`config.mk`:
```
export PLATFORM = asap7
export DESIGN_NAME = uart_rx_deserializer_flat
export DESIGN_NICKNAME = d
export VERILOG_FILES = /design/src/rtl/uart_pkg.sv /design/src/rtl/uart_rx_deserializer_if.sv /design/src/rtl/uart_rx_deserializer_sync_2ff.sv /design/src/rtl/uart_rx_deserializer.sv /design/src/flat_wrapper.sv
export SDC_FILE = /design/constraint.sdc
export NUM_CORES = 1
export LEC_CHECK = 0
export BUFFER_PORTS_ARGS = -buffer_cell BUFx4_ASAP7_75t_R
export CAP_MARGIN = 30
export CORE_MARGIN = 1.5
export CORE_UTILIZATION = 47
export CORNER = TC
export DETAILED_ROUTE_END_ITERATION = 10
export HOLD_SLACK_MARGIN = 2.0
export PLACE_DENSITY = 0.68
export SLEW_MARGIN = 20
export SYNTH_ARGS = -nofsm -noshare
export SYNTH_HDL_FRONTEND = slang
export SYNTH_SLANG_ARGS = --single-unit
```
`constraint.sdc`:
```
# times in ps, capacitances in fF
create_clock -name clk -period 430 [get_ports clk]
set_input_delay 64.5 -clock clk [delete_from_list [all_inputs] [get_ports clk]]
set_output_delay 64.5 -clock clk [all_outputs]
set_load 1 [all_outputs]
```
`src/rtl/uart_pkg.sv`:
```
// Shared UART definitions: receiver state encoding, parity modes and the
// baud divisor calculation common to the RX and TX paths.
package uart_pkg;

  typedef enum logic [2:0] {
    ST_IDLE  = 3'd0,
    ST_START = 3'd1,
    ST_DATA  = 3'd2,
    ST_PAR   = 3'd3,
    ST_STOP  = 3'd4,
    ST_BREAK = 3'd5
  } rx_state_e;

  localparam int PARITY_NONE = 0;
  localparam int PARITY_ODD  = 1;
  localparam int PARITY_EVEN = 2;

  // Integer-truncated clocks per bit; both serializer and deserializer use it.
  function automatic int divisor(input int clk_freq, input int baud_rate);
    return clk_freq / baud_rate;
  endfunction

endpackage

```
`src/rtl/uart_rx_deserializer_if.sv`:
```
// Push-side bus between the UART receive front end and the RX FIFO.
// Signal names are as seen from the deserializer (master).
interface uart_rx_deserializer_if #(
  parameter int DATA_BITS = 8
);
  logic                 i_full;
  logic [DATA_BITS-1:0] o_data;
  logic                 o_push;
  logic                 o_frame_err;
  logic                 o_parity_err;
  logic                 o_overrun;

  modport master (
    input  i_full,
    output o_data,
    output o_push,
    output o_frame_err,
    output o_parity_err,
    output o_overrun
  );

  modport slave (
    output i_full,
    input  o_data,
    input  o_push,
    input  o_frame_err,
    input  o_parity_err,
    input  o_overrun
  );
endinterface

```
`src/rtl/uart_rx_deserializer_sync_2ff.sv`:
```
// Two-flop synchronizer for asynchronous input pins; the reset value is a
// parameter so idle-high lines come out of reset in their idle state.
module sync_2ff #(
  parameter int               WIDTH   = 1,
  parameter logic [WIDTH-1:0] RST_VAL = '0
) (
  input  logic             clk,
  input  logic             n_rst,
  input  logic [WIDTH-1:0] d,
  output logic [WIDTH-1:0] q
);
  logic [WIDTH-1:0] meta_q, meta_d;
  logic [WIDTH-1:0] sync_q, sync_d;

  always_comb begin
    meta_d = d;
    sync_d = meta_q;
  end

  always_ff @(posedge clk or negedge n_rst) begin
    if (!n_rst) begin
      meta_q <= RST_VAL;
      sync_q <= RST_VAL;
    end else begin
      meta_q <= meta_d;
      sync_q <= sync_d;
    end
  end

  assign q = sync_q;
endmodule

```
`src/rtl/uart_rx_deserializer.sv`:
```
// UART receive front end: mid-bit sampling of the synchronized RX line and a
// single-cycle push of each completed word plus its error flags into the RX FIFO.
module uart_rx_deserializer
  import uart_pkg::*;
#(
  parameter int CLK_FREQ  = 50000000,
  parameter int BAUD_RATE = 115200,
  parameter int DATA_BITS = 8,
  parameter int STOP_BITS = 1,
  parameter int PARITY    = PARITY_NONE
) (
  input  logic                   clk,
  input  logic                   n_rst,
  input  logic                   i_rx,
  output logic                   o_busy,
  uart_rx_deserializer_if.master fifo
);
  localparam int               DIVISOR   = divisor(CLK_FREQ, BAUD_RATE);
  localparam int               CNT_W     = $clog2(DIVISOR);
  localparam logic [CNT_W-1:0] CNT_TICK  = CNT_W'(DIVISOR - 1);
  localparam logic [CNT_W-1:0] CNT_MID   = CNT_W'(DIVISOR / 2 - 1);
  localparam logic [3:0]       LAST_DATA = 4'(DATA_BITS - 1);
  localparam logic [3:0]       LAST_STOP = 4'(STOP_BITS - 1);

  logic rx_s;

  sync_2ff #(
    .WIDTH  (1),
    .RST_VAL(1'b1)
  ) u_sync (
    .clk  (clk),
    .n_rst(n_rst),
    .d    (i_rx),
    .q    (rx_s)
  );

  rx_state_e            state_q, state_d;
  logic [CNT_W-1:0]     cnt_q, cnt_d;
  logic [3:0]           bit_cnt_q, bit_cnt_d;
  logic [DATA_BITS-1:0] shift_q, shift_d;
  logic                 frame_err_q, frame_err_d;
  logic                 parity_err_q, parity_err_d;
  logic [DATA_BITS-1:0] data_q, data_d;
  logic                 frame_flag_q, frame_flag_d;
  logic                 parity_flag_q, parity_flag_d;
  logic                 push_q, push_d;
  logic                 overrun_q, overrun_d;
  logic                 tick;
  logic                 stop_fe;

  assign tick    = (cnt_q == CNT_TICK);
  // Frame error including the stop sample being taken this cycle.
  assign stop_fe = frame_err_q | ~rx_s;

  always_comb begin
    state_d       = state_q;
    cnt_d         = tick ? '0 : cnt_q + CNT_W'(1);
    bit_cnt_d     = bit_cnt_q;
    shift_d       = shift_q;
    frame_err_d   = frame_err_q;
    parity_err_d  = parity_err_q;
    data_d        = data_q;
    frame_flag_d  = frame_flag_q;
    parity_flag_d = parity_flag_q;
    push_d        = 1'b0;
    overrun_d     = 1'b0;

    case (state_q)
      ST_IDLE: begin
        cnt_d = '0;
        if (!rx_s) state_d = ST_START;
      end
      ST_START: begin
        if (cnt_q == CNT_MID) begin
          if (rx_s) begin
            state_d = ST_IDLE;
          end else begin
            state_d      = ST_DATA;
            bit_cnt_d    = '0;
            frame_err_d  = 1'b0;
            parity_err_d = 1'b0;
          end
        end
      end
      ST_DATA: begin
        if (tick) begin
          shift_d   = {rx_s, shift_q[DATA_BITS-1:1]};
          bit_cnt_d = bit_cnt_q + 4'd1;
          if (bit_cnt_q == LAST_DATA) begin
            bit_cnt_d = '0;
            state_d   = (PARITY != PARITY_NONE) ? ST_PAR : ST_STOP;
          end
        end
      end
      ST_PAR: begin
        if (tick) begin
          parity_err_d = ((^shift_q) ^ rx_s) != (PARITY == PARITY_ODD);
          state_d      = ST_STOP;
        end
      end
      ST_STOP: begin
        if (tick) begin
          frame_err_d = stop_fe;
          bit_cnt_d   = bit_cnt_q + 4'd1;
          if (bit_cnt_q == LAST_STOP) begin
            bit_cnt_d = '0;
            // A full FIFO drops the word and leaves the visible outputs untouched.
            if (!fifo.i_full) begin
              push_d        = 1'b1;
              data_d        = shift_q;
              frame_flag_d  = stop_fe;
              parity_flag_d = parity_err_q;
            end else begin
              overrun_d = 1'b1;
            end
            state_d = stop_fe ? ST_BREAK : ST_IDLE;
          end
        end
      end
      ST_BREAK: begin
        cnt_d = '0;
        if (rx_s) state_d = ST_IDLE;
      end
      default: state_d = ST_IDLE;
    endcase

    if (state_d != state_q) cnt_d = '0;
  end

  always_ff @(posedge clk or negedge n_rst) begin
    if (!n_rst) begin
      state_q       <= ST_IDLE;
      cnt_q         <= '0;
      bit_cnt_q     <= '0;
      shift_q       <= '0;
      frame_err_q   <= 1'b0;
      parity_err_q  <= 1'b0;
      data_q        <= '0;
      frame_flag_q  <= 1'b0;
      parity_flag_q <= 1'b0;
      push_q        <= 1'b0;
      overrun_q     <= 1'b0;
    end else begin
      state_q       <= state_d;
      cnt_q         <= cnt_d;
      bit_cnt_q     <= bit_cnt_d;
      shift_q       <= shift_d;
      frame_err_q   <= frame_err_d;
      parity_err_q  <= parity_err_d;
      data_q        <= data_d;
      frame_flag_q  <= frame_flag_d;
      parity_flag_q <= parity_flag_d;
      push_q        <= push_d;
      overrun_q     <= overrun_d;
    end
  end

  assign o_busy            = (state_q != ST_IDLE);
  assign fifo.o_data       = data_q;
  assign fifo.o_push       = push_q;
  assign fifo.o_frame_err  = frame_flag_q;
  assign fifo.o_parity_err = parity_flag_q;
  assign fifo.o_overrun    = overrun_q;
endmodule

```
`src/flat_wrapper.sv`:
```
// flat-port wrapper written by rule: the top's interface ports become plain ports
module uart_rx_deserializer_flat import uart_pkg::*;
#(
  parameter int CLK_FREQ  = 50000000,
  parameter int BAUD_RATE = 115200,
  parameter int DATA_BITS = 8,
  parameter int STOP_BITS = 1,
  parameter int PARITY    = PARITY_NONE
)
  (clk, n_rst, i_rx, o_busy, fifo_i_full, fifo_o_data, fifo_o_push, fifo_o_frame_err, fifo_o_parity_err, fifo_o_overrun);
  uart_rx_deserializer_if #(.DATA_BITS(DATA_BITS)) fifo_i ();
  input  logic clk;
  input  logic n_rst;
  input  logic i_rx;
  output logic o_busy;
  input wire logic [$bits(fifo_i.i_full)-1:0] fifo_i_full;
  output wire logic [$bits(fifo_i.o_data)-1:0] fifo_o_data;
  output wire logic [$bits(fifo_i.o_push)-1:0] fifo_o_push;
  output wire logic [$bits(fifo_i.o_frame_err)-1:0] fifo_o_frame_err;
  output wire logic [$bits(fifo_i.o_parity_err)-1:0] fifo_o_parity_err;
  output wire logic [$bits(fifo_i.o_overrun)-1:0] fifo_o_overrun;
  assign fifo_i.i_full = fifo_i_full;
  assign fifo_o_data = fifo_i.o_data;
  assign fifo_o_push = fifo_i.o_push;
  assign fifo_o_frame_err = fifo_i.o_frame_err;
  assign fifo_o_parity_err = fifo_i.o_parity_err;
  assign fifo_o_overrun = fifo_i.o_overrun;
  uart_rx_deserializer #(.CLK_FREQ(CLK_FREQ), .BAUD_RATE(BAUD_RATE), .DATA_BITS(DATA_BITS), .STOP_BITS(STOP_BITS), .PARITY(PARITY)) u_core (.clk(clk), .n_rst(n_rst), .i_rx(i_rx), .o_busy(o_busy), .fifo(fifo_i));
endmodule
```
After elaboration in Yosys (flattened, before gate mapping)
Index checks and enable logic that the tools add are counted.

Muxes and demuxes: 35. Reduce and logical (&&, ||, !) cells: 13. Eq/ne operators: 14. Add/subtract/negate cells: 2. Bitwise logic cells: 4.

Operator list (count): 3-bit 2-to-1 mux (9); 9-bit 2-to-1 mux (3); 4-bit 2-to-1 mux (6); 3-bit case mux with 6 select lines (1); 1-bit 2-to-1 mux (12); 4-bit case mux with 3 select lines (1); 4-bit AND reduction (3); 9-bit by 1-bit adder with 9-bit output, second input constant (1); 9-bit by 8-bit equality test with 1-bit output, second input constant (1); 9-bit equality test, second input constant (1); 2-bit by 1-bit inequality test with 1-bit output, second input constant (4); 8-bit parity (1); 3-bit by 2-bit equality test with 1-bit output, second input constant (2); 3-bit equality test, second input constant (2); 3-bit nonzero test (2); 5-bit AND reduction (1); 4-bit by 1-bit adder with 4-bit output, second input constant (1); 4-bit by 3-bit equality test with 1-bit output, second input constant (1); 4-bit zero test (1); 1-bit case mux with 2 select lines (2); 2-bit nonzero test (2); 3-bit by 1-bit equality test with 1-bit output, second input constant (1); 3-bit zero test (1); 3-bit inequality test (1); other kinds (7) (8).

Input port bits: 4. Logic and storage cells: 81. Register bits after elaboration: 40.

Longest topological paths before layout
Word-level depth: 8. Depth in mapped cells: 9.

Modules after synthesis
Synthesis repeated with hierarchy kept, for this count alone.

Cell total of the unflattened synthesis: 215. Area, all modules: 32.207 um^2.

By module, submodules not included: uart_rx_deserializer (cells each 210, seq. area each 14.405 um^2, area an instance 31.260 um^2, times used 1); sync_2ff (cells each 5, seq. area each 0.758 um^2, area an instance 0.948 um^2, times used 1).

Least setup slack after synthesis
Ideal clock, no wire load.

Kind: register to register. From: reg u_core.cnt_q[0]. To: reg u_core.cnt_q[0]. Arrival time: 300.5 ps. Setup slack: 104.8 ps. Period minus slack after synthesis: 325.2 ps. Cell stages (with the launch flop): 9. Cell sequence: DFFASRHQNx1 -> INVx1 -> AND5x2 -> AND2x4 -> AND3x4 -> AO221x1 -> BUFx6f -> XNOR2x1 -> AND5x1.

Longest elaborated chain between the ends: 5. Elaborated cells between the ends (all ways): 12. Classes of those cells: add/sub: 1; eq/ne: 3; mux: 8.

Ends and longest elaborated chain: start, declared (line uart_rx_deserializer.sv:38) `logic [CNT_W-1:0] cnt_q, cnt_d;`; start signal, assigned (line uart_rx_deserializer.sv:145) `cnt_q <= cnt_d;`; 9-bit equality test or 9-bit by 8-bit equality test with 1-bit output (tied branches) (line uart_rx_deserializer.sv:51, uart_rx_deserializer.sv:74); 3-bit 2-to-1 mux (on tied branches); 3-bit case mux with 6 select lines (*) (line uart_rx_deserializer.sv:68) `case (state_q)`; named net u_core.state_d[0] (line uart_rx_deserializer.sv:37) `rx_state_e state_q, state_d;`; 3-bit inequality test (*) (line uart_rx_deserializer.sv:127) `if (state_d != state_q) cnt_d = '0;`; 9-bit 2-to-1 mux (*) (line uart_rx_deserializer.sv:127); named net u_core.cnt_d[0] (line uart_rx_deserializer.sv:38).

Mark *: on every way through the listed nets, which the timed path passes. The rest lies on a longest branch. A chain may end at the register's enable or synchronous reset.

Final worst setup path
From: reg u_core.state_q[2]. To: reg u_core.cnt_q[6].

Longest elaborated chain between the ends: 5. Elaborated cells between the ends (all ways): 19. Classes of those cells: eq/ne: 6; mux: 11; reduce/logical: 2.

Ends and longest elaborated chain: start, declared (line uart_rx_deserializer.sv:37); start signal, assigned (line uart_rx_deserializer.sv:144) `state_q <= state_d;`; 3-bit 2-to-1 mux (on tied branches) (line uart_rx_deserializer.sv:105, uart_rx_deserializer.sv:89); 3-bit 2-to-1 mux (on tied branches) (line uart_rx_deserializer.sv:102, uart_rx_deserializer.sv:86); 3-bit case mux with 6 select lines (line uart_rx_deserializer.sv:68); 3-bit inequality test (line uart_rx_deserializer.sv:127); 9-bit 2-to-1 mux (*) (line uart_rx_deserializer.sv:127); named net u_core.cnt_d[6] (line uart_rx_deserializer.sv:38).

Marked as above.

==> run_results.csv <==
group,metric,value,unit
outcome,status,"completed",
pwr,sequentialPowerShare,0.482,
setup_path,cp-end-kind,"flip-flop",
timing,period_minus_slack,344,ps
cells_and_area,design_area,37.2,um2
die,die_h,11.3,um
placed_design,place_congestion,0.508,
route,drt_iter0_markers,101,
logic_synthesis,synth_top_area_cell,"DFFASRHQNx1",
timing,worst_slew_pin_slew,98.1,ps
clock_network,clk_latency,55,ps
pwr,p_sw_frac,0.340,
placed_design,dp_hpwl,392,um
logic_synthesis,yosys.area_share.adder,0,
die,coreArea,66.5,um2
route,first_pass_iters,2,
logic_synthesis,avgSynthCellArea,0.145,um2
logic_synthesis,synth_common_cells,"DFFASRHQNx1, INVx1, NAND2x1",
setup_path,critPathKind,"flip-flop to flip-flop",
global_routing,overflow,0,
run,maxCapViolations,0,
timing,setup_violations,0,
route,vias,2103,
timing,slew_violations,0,
setup_path,crit_path_cell_trace,"INVx1 > AND3x1 > AND3x4 > AO221x1 > XNOR2x1 > AND5x1",
placed_design,port_buffers,16,
global_routing,grt_util_m4,0.0193,
die,rows,30,
logic_synthesis,synthesis.area,32.1,um2
timing,finalSetupTns,0,ps
logic_synthesis,synth_xor_area_frac,0.0704,
setup_path,critPathMaxFanout,10,
global_routing,m2_usage,0.123,
pwr,ir_worst_vdd,1.01,mV
route,wire_per_inst,1.55,um
cells_and_area,fin_nets,280,
clock_network,cts_max_level,2,
global_routing,grt_pass1_vias,1867,
clock_network,ctsRootBufferMaster,"BUFx2",
die,io_pins,17,
route,ant_nets,0,
setup_path,r2r-start,"u_core.state_q[2]",
route,viasPerCell,6.24,
setup_path,timing.rr.end,"u_core.cnt_q[6]",
timing,maxSlewHeadroom,0.694,
clock_network,numClockSinks,40,
cells_and_area,final_cell_count_no_fill,337,
pwr,p_comb_frac,0.052,
timing,hold_viol,0,
die,fp.dieArea,127,um2
timing,timing.fmax,2.91,GHz
cells_and_area,antennaDiodeCount,0,
global_routing,grt.total_usage,0.0529,
clock_network,cts_buffers,5,
pwr,power.switching,44.4,uW
setup_path,cp_slowest_cell,"DFFASRHQNx1",
global_routing,busiest_layer,"M2",
die,fp.dieW,11.3,um
global_routing,grt_pass1_wl,867,um
logic_synthesis,synthCells,222,
timing,post-route-period-util,0.800,
setup_path,crit_family,"simple AND/OR/NAND/NOR gates",
setup_path,r2r_setup_slack,86,ps
route,wl_m4,50,um
worst_hold_path,min_to,"u_core.u_sync.meta_q",
placed_design,post_dp_cell_area,36.5,um2
setup_path,critPathBufInv,1,
clock_network,clkSlewWorstSetupHoldPaths,39,ps
setup_path,max_stage_delay,98,ps
setup_path,critPathLaunchType,"flip-flop",
global_routing,grtUsagem3,0.102,
placed_design,place_inst,329,
pwr,power.internal,86.1,uW
logic_synthesis,synth_most_common_cell,"DFFASRHQNx1",
cells_and_area,drive_above_1_share,0.271,
pwr,p_leak,30.8,nW
clock_network,cts_setup_buffers,0,
timing,rsz0062_at_grt,"no",
logic_synthesis,async_reset_ff_frac,1.00,
logic_synthesis,synth_comb_area_leader,"simple AND/OR/NAND/NOR gates",
logic_synthesis,yosys-top-cells-area,"DFFASRHQNx1, XNOR2x2, NAND2x1",
logic_synthesis,synth-compound-area-share,0.145,
logic_synthesis,synth_cell_types,29,
die,start_util,0.483,
logic_synthesis,ys_seq_area_frac,0.472,
clock_network,cts_max_path_buffers,2,
pwr,p_per_area,3510,nW/um2
route,drc,0,
setup_path,arrival,380,ps
route,drt_wl_total,521,um
setup_path,rr_worst_depth,6,
worst_hold_path,hold_class,"input pin to flip-flop",
logic_synthesis,synth_top_cell_area_share,0.472,
logic_synthesis,ys_seq_elements,40,
clock_network,cts_tree,"done",
cells_and_area,syn_to_final_growth,15.7,%
logic_synthesis,synth-main-ff-cell,"DFFASRHQNx1",
logic_synthesis,synth_simple_gate_area_frac,0.237,
worst_hold_path,min_from,"i_rx",
setup_path,worst_ep_required_time,466,ps
clock_network,cts_resized,0,
timing,skew,5.01,ps
clock_network,cts_hold_buf,0,
worst_hold_path,hold_depth,1,
pwr,power,130,uW
pwr,clkPwrFrac,0.466,
global_routing,grt_max_degree,41,
logic_synthesis,yosysWarnings,1,
route,m2_length,207,um
route,wl_m3,247,um
-- power groups by stage --
stage | Sequential (mW) | Combinational [mW] | Clock [mW]
6_report | 0.0629 | 0.00676 | 0.0608
4_1_cts | 0.0629 | 0.00671 | 0.0616
3_3_place_gp | 0.0654 | 0.00667 | 0
5_1_grt | 0.0629 | 0.00738 | 0.0657
3_5_place_dp | 0.0654 | 0.00670 | 0
2_1_floorplan | 0.0654 | 0.00364 | 0
-- state kept, by name, indices dropped and copies added, names as in the netlist, 3 cells and up --
name and flops:
u_core.cnt_q 9, u_core.fifo.o_data 8, u_core.shift_q 8, u_core.bit_cnt_q 4, u_core.state_q 3
-- final cells by class --
type	count	area (um2)
clock inverter	2	0.175
timing repair buffer	16	1.63
sequential	40	15.2
fill	358	29.3
multi-input combinational	137	14.6
clock buffer	6	0.539
tap	60	1.75
tie	40	1.75
inverter	36	1.60
-- through the flow --
step	worst slack [ps]	util	hold slack, ps
finish	86.0	0.559	10.1
global route	77.1	0.559	5.28
CTS	88.4	0.559	9.12
detailed placement	89.9	0.548	47.3
global placement	98.2	0.548	46.9
floorplan	105	-	37.8
-- cells in the final DEF, fill, tap and decap left out, types with 2 or more instances in the layout --
master,n
AND4x1,11
AO221x1,2
OR3x1,7
NAND2x1,18
XNOR2x2,11
AND2x2,13
AND3x1,13
AND5x1,6
TIEHIx1,40
INVx3,2
OR2x2,7
OA21x2,13
INVx1,35
AO21x1,13
BUFx2,5
OAI21x1,4
DFFASRHQNx1,40
XOR2x2,2
AOI21x1,9
BUFx4,16
-- cells by family after synthesis --
logic type | Yosys count
buffers and inverters | 44
flip-flops | 40
AO/OA/AOI/OAI | 44
AND/OR/NAND/NOR | 79
XOR/XNOR | 14
other | 1
-- layer usage --
metal / share of wire / up-vias
M1: - / 805
M6: 0 / 0
M5: 0.029 / 0
M3: 0.47 / 114
M7: 0 / -
M4: 0.096 / 15
M2: 0.40 / 1169
-- worst max path at each step --
stage / start / to / slack (ps) / depth (start not counted)
after floorplan: u_core.cnt_q[0] / u_core.cnt_q[0] / 105 / 8
after global placement: u_core.state_q[2] / u_core.cnt_q[0] / 98 / 6
after detailed placement: u_core.state_q[2] / u_core.cnt_q[6] / 90 / 6
after CTS: u_core.state_q[2] / u_core.cnt_q[6] / 88 / 6
after global routing: u_core.state_q[2] / u_core.cnt_q[6] / 77 / 6
final: u_core.state_q[2] / u_core.cnt_q[6] / 86 / 6
No activity file was read; power rests on OpenSTA's default activity.
